==> config.mk <==
export PLATFORM = ihp-sg13g2
export DESIGN_NAME = multicycle_alu_flat
export DESIGN_NICKNAME = d
export VERILOG_FILES = /design/src/rtl/multicycle_alu_pkg.sv /design/src/rtl/multicycle_alu_if.sv /design/src/rtl/multicycle_alu_shift_add_multiplier.sv /design/src/rtl/multicycle_alu.sv /design/src/flat_wrapper.sv
export SDC_FILE = /design/constraint.sdc
export NUM_CORES = 1
export LEC_CHECK = 0
export ABC_AREA = 1
export BUFFER_PORTS_ARGS = -buffer_cell sg13g2_buf_2
export CAP_MARGIN = 25
export CELL_PAD_IN_SITES_DETAIL_PLACEMENT = 2
export CELL_PAD_IN_SITES_GLOBAL_PLACEMENT = 2
export CORE_MARGIN = 20
export CORE_UTILIZATION = 40
export DETAILED_ROUTE_END_ITERATION = 10
export GPL_TIMING_DRIVEN = 0
export MAX_ROUTING_LAYER = Metal4
export PLACE_DENSITY_LB_ADDON = 0.1
export SLEW_MARGIN = 10
export SYNTH_ARGS = -nofsm -noshare
export SYNTH_HDL_FRONTEND = slang
export SYNTH_SLANG_ARGS = --single-unit
==> constraint.sdc <==
create_clock -name clk -period 3.7 [get_ports clk]
set_input_delay 0.37 -clock clk [delete_from_list [all_inputs] [get_ports clk]]
set_output_delay 0.37 -clock clk [all_outputs]
set_load 0.03 [all_outputs]
==> src/rtl/multicycle_alu_pkg.sv <==
// multicycle_alu_pkg: opcode encodings and FSM states shared by the ALU and the control-unit decoder.
package multicycle_alu_pkg;
  localparam logic [3:0] OP_AND  = 4'h0;
  localparam logic [3:0] OP_OR   = 4'h1;
  localparam logic [3:0] OP_ADD  = 4'h2;
  localparam logic [3:0] OP_SLL  = 4'h3;
  localparam logic [3:0] OP_SRL  = 4'h4;
  localparam logic [3:0] OP_SLTU = 4'h5;
  localparam logic [3:0] OP_SUB  = 4'h6;
  localparam logic [3:0] OP_SLT  = 4'h7;
  localparam logic [3:0] OP_MUL  = 4'h8;
  localparam logic [3:0] OP_SRA  = 4'h9;
  typedef enum logic [1:0] {ST_IDLE, ST_MUL, ST_DONE} state_t;
endpackage

==> src/rtl/multicycle_alu_if.sv <==
// multicycle_alu_if: start/busy/done request bus between the datapath and the ALU.
interface multicycle_alu_if #(parameter int WIDTH = 16);
  logic             start;
  logic [3:0]       op;
  logic [WIDTH-1:0] rs, rt, rd, rd_hi;
  logic             busy, done, zero, ov;
  modport master (output start, op, rs, rt, input rd, rd_hi, busy, done, zero, ov);
  modport slave  (input start, op, rs, rt, output rd, rd_hi, busy, done, zero, ov);
endinterface

==> src/rtl/multicycle_alu_shift_add_multiplier.sv <==
// shift_add_multiplier: unsigned radix-2 shift-add multiplier, one multiplier bit per step.
module shift_add_multiplier #(
  parameter int WIDTH = 16
) (
  input  logic               clk,
  input  logic               rst_n,
  input  logic               load_i,
  input  logic               step_i,
  input  logic [WIDTH-1:0]   mcand_i,
  input  logic [WIDTH-1:0]   mplier_i,
  output logic               last_o,
  output logic [2*WIDTH-1:0] prod_o
);
  localparam int CW = $clog2(WIDTH);
  logic [WIDTH-1:0] mcand_q, hi_q, lo_q;
  logic [CW-1:0]    cnt_q;
  logic [WIDTH:0]   sum;
  // prod_o is the product after the current step; lo_q starts as the multiplier and drains out
  assign sum    = {1'b0, hi_q} + (lo_q[0] ? {1'b0, mcand_q} : '0);
  assign prod_o = {sum, lo_q[WIDTH-1:1]};
  assign last_o = cnt_q == CW'(WIDTH - 1);
  always_ff @(posedge clk or negedge rst_n) begin
    if (!rst_n) begin
      mcand_q <= '0;
      hi_q    <= '0;
      lo_q    <= '0;
      cnt_q   <= '0;
    end else if (load_i) begin
      mcand_q <= mcand_i;
      hi_q    <= '0;
      lo_q    <= mplier_i;
      cnt_q   <= '0;
    end else if (step_i) begin
      {hi_q, lo_q} <= prod_o;
      cnt_q        <= cnt_q + 1'b1;
    end
  end
endmodule

==> src/rtl/multicycle_alu.sv <==
// multicycle_alu: registered ALU with 1-cycle ops and an iterative MUL behind start/busy/done.
module multicycle_alu
  import multicycle_alu_pkg::*;
#(
  parameter int WIDTH  = 16,
  parameter int SHW    = 4,
  parameter int MUL_EN = 1
) (
  input logic              clk,
  input logic              rst_n,
  multicycle_alu_if.slave  bus
);
  state_t             state_q, state_d;
  logic [WIDTH-1:0]   rd_q, rd_d, hi_q, hi_d, alu, sum;
  logic               zero_q, zero_d, ov_q, ov_d, alu_ov;
  logic [WIDTH:0]     diff;
  logic               add_ov, sub_ov, accept, is_mul, mul_last, fin_mul, fin_op;
  logic [2*WIDTH-1:0] prod;
  logic [SHW-1:0]     sh;
  assign accept  = bus.start && state_q != ST_MUL;
  assign is_mul  = MUL_EN != 0 && bus.op == OP_MUL;
  assign fin_mul = state_q == ST_MUL && mul_last;
  assign fin_op  = accept && !is_mul;
  shift_add_multiplier #(.WIDTH(WIDTH)) u_mul (
    .clk      (clk),
    .rst_n    (rst_n),
    .load_i   (accept && is_mul),
    .step_i   (state_q == ST_MUL),
    .mcand_i  (bus.rs),
    .mplier_i (bus.rt),
    .last_o   (mul_last),
    .prod_o   (prod)
  );
  always_ff @(posedge clk or negedge rst_n) begin
    if (!rst_n) begin
      state_q <= ST_IDLE;
      rd_q    <= '0;
      hi_q    <= '0;
      zero_q  <= 1'b1;
      ov_q    <= 1'b0;
    end else begin
      state_q <= state_d;
      rd_q    <= rd_d;
      hi_q    <= hi_d;
      zero_q  <= zero_d;
      ov_q    <= ov_d;
    end
  end
  always_comb begin
    state_d = state_q == ST_MUL ? (mul_last ? ST_DONE : ST_MUL)
            : accept ? (is_mul ? ST_MUL : ST_DONE) : ST_IDLE;
  end
  // SLT uses sign XOR overflow so it stays correct when rs-rt wraps
  assign sum    = bus.rs + bus.rt;
  assign diff   = {1'b0, bus.rs} - {1'b0, bus.rt};
  assign add_ov = bus.rs[WIDTH-1] == bus.rt[WIDTH-1] && sum[WIDTH-1] != bus.rs[WIDTH-1];
  assign sub_ov = bus.rs[WIDTH-1] != bus.rt[WIDTH-1] && diff[WIDTH-1] != bus.rs[WIDTH-1];
  assign sh     = bus.rt[SHW-1:0];
  always_comb begin
    alu    = '0;
    alu_ov = 1'b0;
    case (bus.op)
      OP_AND:  alu = bus.rs & bus.rt;
      OP_OR:   alu = bus.rs | bus.rt;
      OP_ADD:  begin alu = sum; alu_ov = add_ov; end
      OP_SUB:  begin alu = diff[WIDTH-1:0]; alu_ov = sub_ov; end
      OP_SLT:  alu = WIDTH'(diff[WIDTH-1] ^ sub_ov);
      OP_SLTU: alu = WIDTH'(diff[WIDTH]);
      OP_SLL:  alu = bus.rs << sh;
      OP_SRL:  alu = bus.rs >> sh;
      OP_SRA:  alu = WIDTH'($signed(bus.rs) >>> sh);
      default: alu = '0;
    endcase
  end
  always_comb begin
    rd_d   = fin_mul ? prod[WIDTH-1:0] : fin_op ? alu : rd_q;
    hi_d   = fin_mul ? prod[2*WIDTH-1:WIDTH] : fin_op ? '0 : hi_q;
    zero_d = fin_mul ? prod[WIDTH-1:0] == '0 : fin_op ? alu == '0 : zero_q;
    ov_d   = fin_mul ? prod[2*WIDTH-1:WIDTH] != '0 : fin_op ? alu_ov : ov_q;
  end
  always_comb begin
    bus.busy  = state_q == ST_MUL;
    bus.done  = state_q == ST_DONE;
    bus.rd    = rd_q;
    bus.rd_hi = hi_q;
    bus.zero  = zero_q;
    bus.ov    = ov_q;
  end
endmodule

==> src/flat_wrapper.sv <==
// flat-port wrapper written by rule: the top's interface ports become plain ports
module multicycle_alu_flat import multicycle_alu_pkg::*;
#(
  parameter int WIDTH  = 16,
  parameter int SHW    = 4,
  parameter int MUL_EN = 1
)
  (clk, rst_n, bus_start, bus_op, bus_rs, bus_rt, bus_rd, bus_rd_hi, bus_busy, bus_done, bus_zero, bus_ov);
  multicycle_alu_if #(.WIDTH(WIDTH)) bus_i ();
  input logic clk;
  input logic rst_n;
  input wire logic [$bits(bus_i.start)-1:0] bus_start;
  input wire logic [$bits(bus_i.op)-1:0] bus_op;
  input wire logic [$bits(bus_i.rs)-1:0] bus_rs;
  input wire logic [$bits(bus_i.rt)-1:0] bus_rt;
  output wire logic [$bits(bus_i.rd)-1:0] bus_rd;
  output wire logic [$bits(bus_i.rd_hi)-1:0] bus_rd_hi;
  output wire logic [$bits(bus_i.busy)-1:0] bus_busy;
  output wire logic [$bits(bus_i.done)-1:0] bus_done;
  output wire logic [$bits(bus_i.zero)-1:0] bus_zero;
  output wire logic [$bits(bus_i.ov)-1:0] bus_ov;
  assign bus_i.start = bus_start;
  assign bus_i.op = bus_op;
  assign bus_i.rs = bus_rs;
  assign bus_i.rt = bus_rt;
  assign bus_rd = bus_i.rd;
  assign bus_rd_hi = bus_i.rd_hi;
  assign bus_busy = bus_i.busy;
  assign bus_done = bus_i.done;
  assign bus_zero = bus_i.zero;
  assign bus_ov = bus_i.ov;
  multicycle_alu #(.WIDTH(WIDTH), .SHW(SHW), .MUL_EN(MUL_EN)) u_core (.clk(clk), .rst_n(rst_n), .bus(bus_i));
endmodule
==> results.md, run 1 <==
* Fraction of layout cells with a size suffix above 1 at 12.5%
* RSZ-0062 raised after global routing: no
* Setup WS post-layout at 0.667 ns
* Largest net degree at the start of global routing at 17
* Clock skew at roughly 0.0081 ns
* GRT Total Usage at 16.0%
* Hold endpoint: u_core.bus.rd_hi[0]
* Area leader, netlist: dfrbpq_1
* Worst VDD drop at 0.0138 V
* CTS tree: done
* ANT nets after route at 0
* Slew of the pin with the lowest slew margin at between 0.3 and 0.4 ns
* Total Routed Length at 42600 um
* Required @ worst endpoint at 3.89 ns
* Pins Over Slew Limit at 0
* FF-to-FF setup slack at approximately 0.94 ns
* Final setup viols at 0
* DRT iter0 DRCs at ~450
* TNS Setup at 0 ns
* DRT Pass-1 Iters at 5
* Min-delay src: u_core.bus.rd_hi[0]
* Yosys warns at 1
* First-pass GRT wire length at 63600 um
* Max-fanout violation count at 1
* Slew headroom at between 80% and 90%
* FF+latch count, synth at 88
* CTS Sinks at 88
* Cells after synthesis at 1140
* Synth cell count leaders: nand2_1 (218), inv_1 (167), o21ai_1 (124)
* Die ar. at 49100 sq um
* Violated checks: max-fanout violations
* Antenna violations before repair at 0
* CP Class: in2reg
* Peak Freq at between 0.3 and 0.4 GHz
* Worst Path Arrival at roughly 3.2 ns
* Core ar. at 32200 sq um
* Crit path capture type: flop
* Reg2reg end: u_core.bus.ov
* Num CTS Buffers at 17
* ANT cells at 0
* Tap cell count at 0
* Nets at 1318
* Synthesized area at 13200 sq um
* Synth Flop Type: dfrbpq_1
* Place WS at 0.380 ns
* Clock period minus worst slack at 3.03 ns
* Register area share after synthesis at 32.7%
* Setup Fix Bufs, Post-CTS at 0
* Number of global-route vias before repair at 8527
* I/O pin cnt at 75
* Routed WL per cell at roughly 33 um
* Hold Path Class: reg2reg
* Syn Nets at between 1000 and 1500
* Worst Setup SP: bus_rt[0]
* Power Density at 237 nW/um^2
* CP startpoint kind: primary input
* Root Driver: buf_8
* CTS resizes at 0
* Reg2reg start: u_core.u_mul.lo_q[0]
* Max_cap viols at 0
* DRC at 0
* Count leader, synth: nand2_1
* DP HPWL at 35200 um
* Worst hold slack at around 0.29 ns
* Routed via count at 8164
* Core Rows at 47
* Layout area overhead at 13.4%
* Yosys top cell area share at 32.7%
* Starting Density at 40.9%
* Status: finished with violations
* Hold Path Depth at 2
* Skew-Pair Late Insertion Delay at approximately 0.30 ns
* Drt via density at 6.35
* Crit path max fanout at 8
* GR Overflow Total at 0
* Final period util at 82.0%
* Largest cells by area after synthesis: dfrbpq_1 (33%), nand2_1 (12%), o21ai_1 (8.5%)
* CTS hold repair buffers at 0
* Worst R2R Path Depth at 27
* Die X at 222 um
* Synth cell types at 32
* Clk slew on worst S/H paths at 0.03 ns
* Placer congestion estimate at 0.632
* Static Leak at 1110 nW
* Clk buf depth at 2
* Die Y-Extent at 222 um
* IO Port Bufs at 60
* Final Hold Fails at 0
* H-tree level count at 4
* Avg Inst Size Synth at 11.6 sq um
[routing by layer]
layer	vias to the layer above	share of wire, %	wire length [um]	GRT usage (%)
Metal3	193	41	17700	16.8
Metal5	-	0	0	-
Metal4	0	3.7	1570	0.262
Metal1	4066	-	-	-
Metal2	3905	55	23400	30.8
[state kept, by name, indices dropped and copies added (netlist names)]
signal	cells
u_core.bus.rd	16
u_core.bus.rd_hi	16
u_core.u_mul.hi_q	16
u_core.u_mul.lo_q	16
u_core.u_mul.mcand_q	16
u_core.u_mul.cnt_q	4
u_core.state_q	2
u_core.bus.ov	1
u_core.bus.zero	1
[layout make-up]
| class | count | area (sq um) |
|---|---|---|
| Fill cell | 2319 | 17300 |
| Multi-Input combinational cell | 825 | 7420 |
| Sequential cell | 88 | 4310 |
| Timing Repair Buffer | 120 | 980 |
| Inverter | 170 | 931 |
| Clock buffer | 17 | 749 |
| Buffer | 57 | 533 |
| Clock inverter | 8 | 43.5 |
[power by group]
part	switching (mW)	total (mW)	internal, mW
clock network	0.310	0.964	0.653
registers	0.102	1.69	1.59
logic	0.584	0.888	0.305
[worst max-delay path: stages]
cell and delay (ns):
buf_8 0.06, buf_8 0.07, buf_1 0.18, inv_2 0.14
buf_2 0.13, buf_1 0.15, a21oi_1 0.14, o21ai_1 0.15
nand2_1 0.08, nand3_1 0.11, a21oi_1 0.09, nand4_1 0.31
nor3_1 0.22, nand3_1 0.14, nand2b_1 0.12, nor3_1 0.11
nand2_1 0.07, nor2_1 0.07, nor2b_1 0.11, nand2_1 0.08
nor2_2 0.08, nand2_2 0.05, nor2_2 0.06, nand2_2 0.06
nand2_2 0.04, nand2_2 0.05
[cells in the final DEF, fill, tap and decap left out, drive strengths merged]
cell    instances
nand2b         31
xor2            7
mux2            4
nor4            9
nand2         266
a21o            7
nand3          80
a22oi          36
and3            1
inv           178
nand3b          2
nor2b          15
and2            2
o21ai         124
xnor2          18
buf           194
nand4          16
nor3           22
a221oi          9
dfrbpq         88
nor2          108
a21oi          68
[metrics by stage]
step	utilization, %	instance area, sq um	std cells	power, mW
floorplan	-	13200	1140	2.26
global placement	42.6	13700	1200	2.52
detailed placement	44.0	14200	1260	2.57
CTS	46.4	15000	1285	3.55
global route	46.4	15000	1285	3.70
finish	46.4	15000	1285	3.54
[logic make-up (layout without fill, tap and decap cells)]
logic type,count (synthesis),count (layout),share of synthesized area (%)
buffers and inverters,227,372,11.1
and+or+nand+nor,552,552,35.1
muxes,4,4,0.550
DFF,88,88,32.7
xor gates and xnor gates,25,25,2.75
AOI/OAI and AO/OA,244,244,17.8
[how the worst max path moves through the flow]
stage	to	cells after the start	slack [ns]
floorplan	u_core.bus.zero	26	1.51
finish	u_core.bus.zero	26	0.67
global route	u_core.bus.zero	26	0.44
global placement	u_core.bus.zero	22	0.72
detailed placement	u_core.bus.zero	26	0.38
CTS	u_core.bus.zero	26	0.69
Power figures use the tool's default switching activity.
==> run 2: changes to the inputs <==
--- a/config.mk
+++ b/config.mk
@@ -5,13 +5,13 @@
 export SDC_FILE = /design/constraint.sdc
 export NUM_CORES = 1
 export LEC_CHECK = 0
-export ABC_AREA = 1
+export ABC_AREA = 0
 export BUFFER_PORTS_ARGS = -buffer_cell sg13g2_buf_2
 export CAP_MARGIN = 25
 export CELL_PAD_IN_SITES_DETAIL_PLACEMENT = 2
 export CELL_PAD_IN_SITES_GLOBAL_PLACEMENT = 2
 export CORE_MARGIN = 20
-export CORE_UTILIZATION = 40
+export CORE_UTILIZATION = 35
 export DETAILED_ROUTE_END_ITERATION = 10
 export GPL_TIMING_DRIVEN = 0
 export MAX_ROUTING_LAYER = Metal4
==> constraint.sdc (replaced) <==
create_clock -name clk -period 2.7 [get_ports clk]
set_input_delay 0.27 -clock clk [delete_from_list [all_inputs] [get_ports clk]]
set_output_delay 0.27 -clock clk [all_outputs]
set_load 0.03 [all_outputs]
==> run 2 against run 1 <==
  * Design area rose by 22%
  * Critical path depth is 10 lower
  * Combinational power increased by 99%
  * Critical endpoint unchanged
  * Clock power rose by 39%
  * Worst hold slack worse by 0.096 ns
  * First-iteration DRC count grew 70%
  * Largest power group unchanged
  * The flow still finishes with violations (max-fanout violations)
  * Clock-buffer cell count unchanged
  * Sequential cell count unchanged
  * Non-clock buffer count grew 120
==> results.md, run 2 <==
* CTS tree: done
* Avg Inst Size Synth at 12.8 sq um (+10%)
* Slew headroom at 75.7% (-9.1 points)
* Yosys top cell area share at 26.9% (-5.8 points)
* Crit path max fanout at 8 (unchanged)
* Most common cell after layout, fill and taps aside: buf_1
* Antenna violations before repair at 0 (unchanged)
* Routed WL per cell at 40.3 um (+22%)
* GRT Total Usage at 16.2% (+0.24 points)
* Final Hold Fails at 0 (unchanged)
* Clk slew on worst S/H paths at 0.03 ns (about the same)
* Syn Nets at 1294 (+9.8%)
* Total Routed Length at 58300 um (+37%)
* ANT nets after route at 0 (unchanged)
* Tot Pwr at 5.43 mW (+53%)
* Worst VDD drop at 0.0111 V (-19%)
* Die X at 254 um (+15%)
* Nets at 1479 (+12%)
* Slew of the pin with the lowest slew margin at 0.609 ns (+0.227 ns)
* GR Overflow Total at 0 (unchanged)
* Synth Flop Type: dfrbpq_1
* Metal2 wire length at 30900 um (+32%)
* Count leader, synth: o21ai_1
* Required @ worst endpoint at 2.87 ns (-1.02 ns)
* Crit path capture type: flop
* ANT cells at 0 (unchanged)
* Metal3 WL at 24500 um (+38%)
* Power Density at 298 nW/um^2 (+26%)
* Core ar. at 44400 sq um (+38%)
* H-tree level count at 4 (unchanged)
* Status: finished with violations
* Most frequent cells in the layout: buf_1 (212), o21ai_1 (152), nand2_1 (125)
* Num CTS Buffers at 17 (unchanged)
* Peak Freq at 0.387 GHz
* Final setup viols at 0 (unchanged)
* Tap cell count at 0 (unchanged)
* Skew-Pair Late Insertion Delay at 0.30 ns (about the same)
* Routed via count at 10400 (+27%)
* Layout Cells excl Fill at 1446 (+13%)
* Metal4 Wirelength at 2980 um (+91%)
* Mux cell area share after synthesis at 9.33% (+8.8 points)
* Layout area overhead at 13.6%
* Yosys warns at 1 (unchanged)
* CTS Sinks at 88 (unchanged)
* Core Rows at 55 (+17%)
* Clock skew at 0.00885 ns (+0.000724 ns)
* Top sig layer: Metal4
* Static Leak at 1680 nW (+52%)
* Final period util at 95.8%
* Area leader, netlist: dfrbpq_1
* TNS Setup at 0 ns (unchanged)
* Number of global-route vias before repair at 10800 (+26%)
* DRC at 0 (unchanged)
* Core Util, Final at 41.0% (-5.5 points)
* Placer congestion estimate at 0.624 (-1.4%)
* Die ar. at 64500 sq um (+31%)
* FF-to-FF setup slack at 0.27 ns (-0.67 ns)
* Cells after synthesis at 1255 (+10%)
* Max_cap viols at 0 (unchanged)
* Post-synthesis xor/xnor area fraction at 4.80% (+2.1 points)
* Starting Density at 36.1% (-4.9 points)
* Area fraction in compound gates after synthesis at 23.5% (+5.6 points)
* Register area share after synthesis at 26.9% (-5.8 points)
* FILL cells at 3158 (+36%)
* Fraction of layout cells with a size suffix above 1 at 8.51% (-3.9 points)
* I/O pin cnt at 75 (unchanged)
* Worst Path Arrival at 2.76 ns (-0.46 ns)
* CP Class: in2reg
* Hold Path Class: in2reg
* Clock period minus worst slack at ~2.6 ns
* CP startpoint kind: primary input
* DRT Pass-1 Iters at 5 (unchanged)
* IO Port Bufs at 49 (-18%)
* Synthesized area at 16000 sq um (+21%)
* Die Y-Extent at 254 um (+15%)
* Violated checks: max-fanout violations
* First-pass GRT wire length at 85200 um (+34%)
* Worst hold slack at 0.194 ns (-0.0961 ns)
* Pins Over Slew Limit at 0 (unchanged)
* Synth cell types at 38 (+19%)
* FF+latch count, synth at 88 (unchanged)
* Max-fanout violation count at 1 (unchanged)
* Synth cell count leaders: o21ai_1 (152), nand2_1 (126), buf_1 (106)
* Largest cells by area after synthesis: dfrbpq_1 (27%), o21ai_1 (8.6%), mux2_1 (6.0%)
* Root Driver: buf_8
* Clk buf depth at 2 (unchanged)
* DP Cell Count at 1406 (+12%)
* Largest family of logic cells by synthesized area: simple AND/OR/NAND/NOR gates
* Largest net degree at the start of global routing at 17 (unchanged)
* DRT iter0 DRCs at 764 (+70%)
* Fraction of the mapped netlist area in simple logic gates at 26.6% (-8.5 points)
* Drt via density at 7.19 (+13%)
* DP HPWL at 48500 um (+38%)
-- run 2: cell families (layout without fill, tap and decap cells) --
kind of cell           Yosys count  count (layout)
XOR/XNOR                        53              53
AND/OR/NAND/NOR                485             485
multiplexers                    67              67
flip-flops                      88              88
AO/OA/AOI/OAI                  362             362
buffers and inverters          200             391
-- run 2: worst paths after layout --
path	start	to	cells after the start
max	bus_rs[6]	u_core.bus.zero	16
max in group asynchronous	rst_n	u_core.bus.rd[4]	5
min reg2reg	u_core.bus.rd_hi[14]	u_core.bus.rd_hi[14]	2
min in group asynchronous	rst_n	u_core.u_mul.hi_q[14]	2
max reg2reg	u_core.u_mul.hi_q[7]	u_core.bus.ov	14
min	bus_rt[14]	u_core.u_mul.lo_q[14]	3
-- run 2: critical path, stage by stage --
cell,delay [ns]
buf_2,0.06
buf_2,0.08
buf_1,0.22
xnor2_1,0.23
nand3_1,0.23
a221oi_1,0.16
buf_2,0.15
or3_1,0.09
buf_1,0.14
a221oi_1,0.16
nor3_1,0.19
mux2_1,0.16
nand4_1,0.17
or4_1,0.25
nor4_2,0.11
a22oi_1,0.09
-- run 2: metrics by stage --
stage          setup WS (ns)  instance area, sq um
4_1_cts               0.0298                 18000
3_3_place_gp          -0.154                 16500
3_5_place_dp          -0.743                 17200
2_1_floorplan          0.578                 16000
5_1_grt             -0.00436                 18200
6_report               0.114                 18200
-- run 2: where the power goes --
| group | internal (mW) | total, mW | switching, mW |
|---|---|---|---|
| clock network | 0.896 | 1.34 | 0.441 |
| logic | 0.641 | 1.77 | 1.13 |
| registers | 2.16 | 2.33 | 0.161 |
| total | 3.70 | 5.43 | 1.73 |
-- run 2: layout make-up --
cell class	instances	area, sq um	area share (%)
Multi-Input combinational cell	967	10300	56.8
Sequential cell	88	4310	23.7
Timing Repair Buffer	166	1340	7.34
Buffer	131	1040	5.73
Clock buffer	17	749	4.12
Inverter	69	385	2.11
Clock inverter	8	43.5	0.239
-- run 2: metal layers --
metal / global-route usage (%) / up-vias
Metal5: - / -
Metal1: - / 4911
Metal2: 30.8 / 5165
Metal4: 0.409 / 0
Metal3: 17.3 / 325
-- run 2: what timing repair did --
item,CTS,global route
gates resized for setup,4,12
hold buffers,0,0
pin swaps,1,8
setup endpoints to repair,5,4
setup buffers,2,13
==> run 3: changes to the inputs <==
--- a/config.mk
+++ b/config.mk
@@ -16,6 +16,7 @@
 export GPL_TIMING_DRIVEN = 0
 export MAX_ROUTING_LAYER = Metal4
 export PLACE_DENSITY_LB_ADDON = 0.1
+export SETUP_SLACK_MARGIN = 0.4
 export SLEW_MARGIN = 10
 export SYNTH_ARGS = -nofsm -noshare
 export SYNTH_HDL_FRONTEND = slang
==> run 3 against run 2 <==
  * The run still ends with max-fanout violations unresolved
  * Worst setup slack better by 0.28 ns
  * First-iteration DRC count is 6.4% lower
  * Largest power group unchanged
  * Sequential share of layout area is 1.4 points lower
  * Largest cell class unchanged
  * Core utilization is 2.5 points higher
==> results.md, run 3 (synthesized netlist as in run 2, its figures left out) <==
* Routed WL per cell at 39.6 um (-1.7%)
* Core ar. at 44400 sq um (unchanged)
* Antenna violations before repair at 0 (unchanged)
* Crit-path cells: buf_2 > buf_2 > buf_4 > xnor2_1 > nand3_1 > a221oi_1 > buf_2 > or3_1 > buf_2 > a221oi_1 > buf_2 > nor3_2 > mux2_1 > nand4_1 > or4_1 > nor4_2 > a22oi_1
* DP HPWL at 48500 um (unchanged)
* Clock skew at 0.00796 ns (-0.000889 ns)
* Power Density at 291 nW/um^2 (-2.5%)
* I/O pin cnt at 75 (unchanged)
* Tap cell count at 0 (unchanged)
* Crit path max fanout at 8 (unchanged)
* Core Util, Final at 43.5% (+2.5 points)
* Layout Cells excl Fill at 1517 (+4.9%)
* Peak Freq at 0.434 GHz (+12%)
* Required @ worst endpoint at 2.87 ns (about the same)
* Worst hold slack at 0.201 ns (+0.00692 ns)
* Placer congestion estimate at 0.624 (unchanged)
* Most frequent cells in the layout: buf_1 (220), o21ai_1 (152), nand2_1 (123)
* TNS Setup at 0 ns (unchanged)
* Core Rows at 55 (unchanged)
* Crit-path slowest cell: or4_1
* First-pass GRT wire length at 86700 um (+1.8%)
* IO Port Bufs at 49 (unchanged)
* Critical path buffers and inverters at 6 (+1)
* Clk slew on worst S/H paths at 0.03 ns (about the same)
* Nets at 1550 (+4.8%)
* Final Hold Fails at 0 (unchanged)
* H-tree level count at 4 (unchanged)
* Worst VDD drop at 0.00878 V (-21%)
* Starting Density at 36.1% (unchanged)
* Slew headroom at 76.3% (+0.55 points)
* Clock period minus worst slack at 2.30 ns (-0.282 ns)
* DRT Pass-1 Iters at 5 (unchanged)
* Hold Path Class: in2reg
* Die ar. at 64500 sq um (unchanged)
* Tot Pwr at 5.62 mW (+3.5%)
* CP startpoint kind: primary input
* Clk buf depth at 2 (unchanged)
* CP Class: in2reg
* Violated checks: max-fanout violations
* RSZ-0062 raised after global routing: yes
* DRT iter0 DRCs at 715 (-6.4%)
* Max incr delay on CP at 0.24 ns (about the same)
* Die Y-Extent at 254 um (unchanged)
* Num CTS Buffers at 17 (unchanged)
* Slew of the pin with the lowest slew margin at 0.595 ns (-0.0139 ns)
* Critical Path Most Common Cell: buf_2
* Crit path capture type: flop
* DP Cell Count at 1406 (unchanged)
* GR Overflow Total at 0 (unchanged)
* Family with the most delay on the worst path: simple AND/OR/NAND/NOR gates
* GRT Total Usage at 16.5% (+0.27 points)
* ANT cells at 0 (unchanged)
* Final setup viols at 0 (unchanged)
* Largest net degree at the start of global routing at 17 (unchanged)
* CTS hold repair buffers at 0 (unchanged)
* ANT nets after route at 0 (unchanged)
* DRC at 0 (unchanged)
* Number of global-route vias before repair at 10900 (+1.4%)
* Pins Over Slew Limit at 0 (unchanged)
* Drt via density at 7.09 (-1.4%)
* Die X at 254 um (unchanged)
* Total Routed Length at 60100 um (+3.1%)
* Root Driver: buf_8
* CTS Sinks at 88 (unchanged)
* Fraction of layout cells with a size suffix above 1 at 14.2% (+5.7 points)
* Routed via count at 10800 (+3.4%)
* Static Leak at 1630 nW (-2.8%)
* Layout area overhead at 20.4%
* Most common cell after layout, fill and taps aside: buf_1
* Final period util at 85.4% (-10 points)
* Max-fanout violation count at 1 (unchanged)
* CTS tree: done
* Skew-Pair Late Insertion Delay at 0.30 ns (about the same)
* Worst Path Arrival at 2.47 ns (-0.29 ns)
* Max_cap viols at 0 (unchanged)
* Status: finished with violations
## run 3: routing by layer
| metal | vias to the layer above | routed length, um | track usage (%) | share of wire, % |
|---|---|---|---|---|
| Metal2 | 5345 | 32400 | 31.5 | 54 |
| Metal4 | 0 | 2890 | 0.416 | 4.8 |
| Metal3 | 363 | 24800 | 17.4 | 41 |
| Metal5 | - | 0 | - | 0 |
| Metal1 | 5048 | - | - | - |
## run 3: tightest hold or removal path: cells and delay by family
family,cells,cell delay (ns)
AOI/OAI and AO/OA,2,0.10
buffers and inverters,1,0.07
## run 3: final timing paths
kind,depth (start not counted),start,end,slack [ns]
max,17,bus_rs[6],u_core.bus.zero,0.40
min reg2reg,2,u_core.bus.rd_hi[14],u_core.bus.rd_hi[14],0.28
min in group asynchronous,2,rst_n,u_core.u_mul.hi_q[14],0.34
max reg2reg,15,u_core.u_mul.lo_q[0],u_core.bus.ov,0.49
max in group asynchronous,5,rst_n,u_core.bus.rd[4],1.54
min,3,bus_rt[14],u_core.u_mul.lo_q[14],0.20
## run 3: per-stage QoR
stage / setup WS, ns / instance area [sq um]
floorplan: 0.578 / 16000
finish: 0.395 / 19300
detailed placement: -0.743 / 17200
CTS: 0.397 / 18500
global placement: -0.154 / 16500
global route: 0.278 / 19300
## run 3: report_power, final
| group | internal, mW | total [mW] | switching [mW] |
|---|---|---|---|
| Combinational | 0.748 | 1.95 | 1.20 |
| Clock | 0.896 | 1.34 | 0.445 |
| Sequential | 2.16 | 2.33 | 0.162 |
## run 3: cell type report
class                   instances  area [sq um]
clock inverters                 8          43.5
plain buffers                 131          1180
flip-flops and latches         88          4310
inverters                      69           388
fillers                      3105         25100
multi-input cells             967         10500
clock buffers                  17           749
repair buffers                237          2150
## run 3: timing repair
| action | CTS | global route |
|---|---|---|
| setup endpoints to repair | 10 | 11 |
| setup buffers | 38 | 48 |
| gates cloned | 0 | 0 |
| pin swaps | 21 | 45 |
| endpoints found under the hold margin | 0 | 0 |
| gates resized for setup | 42 | 86 |
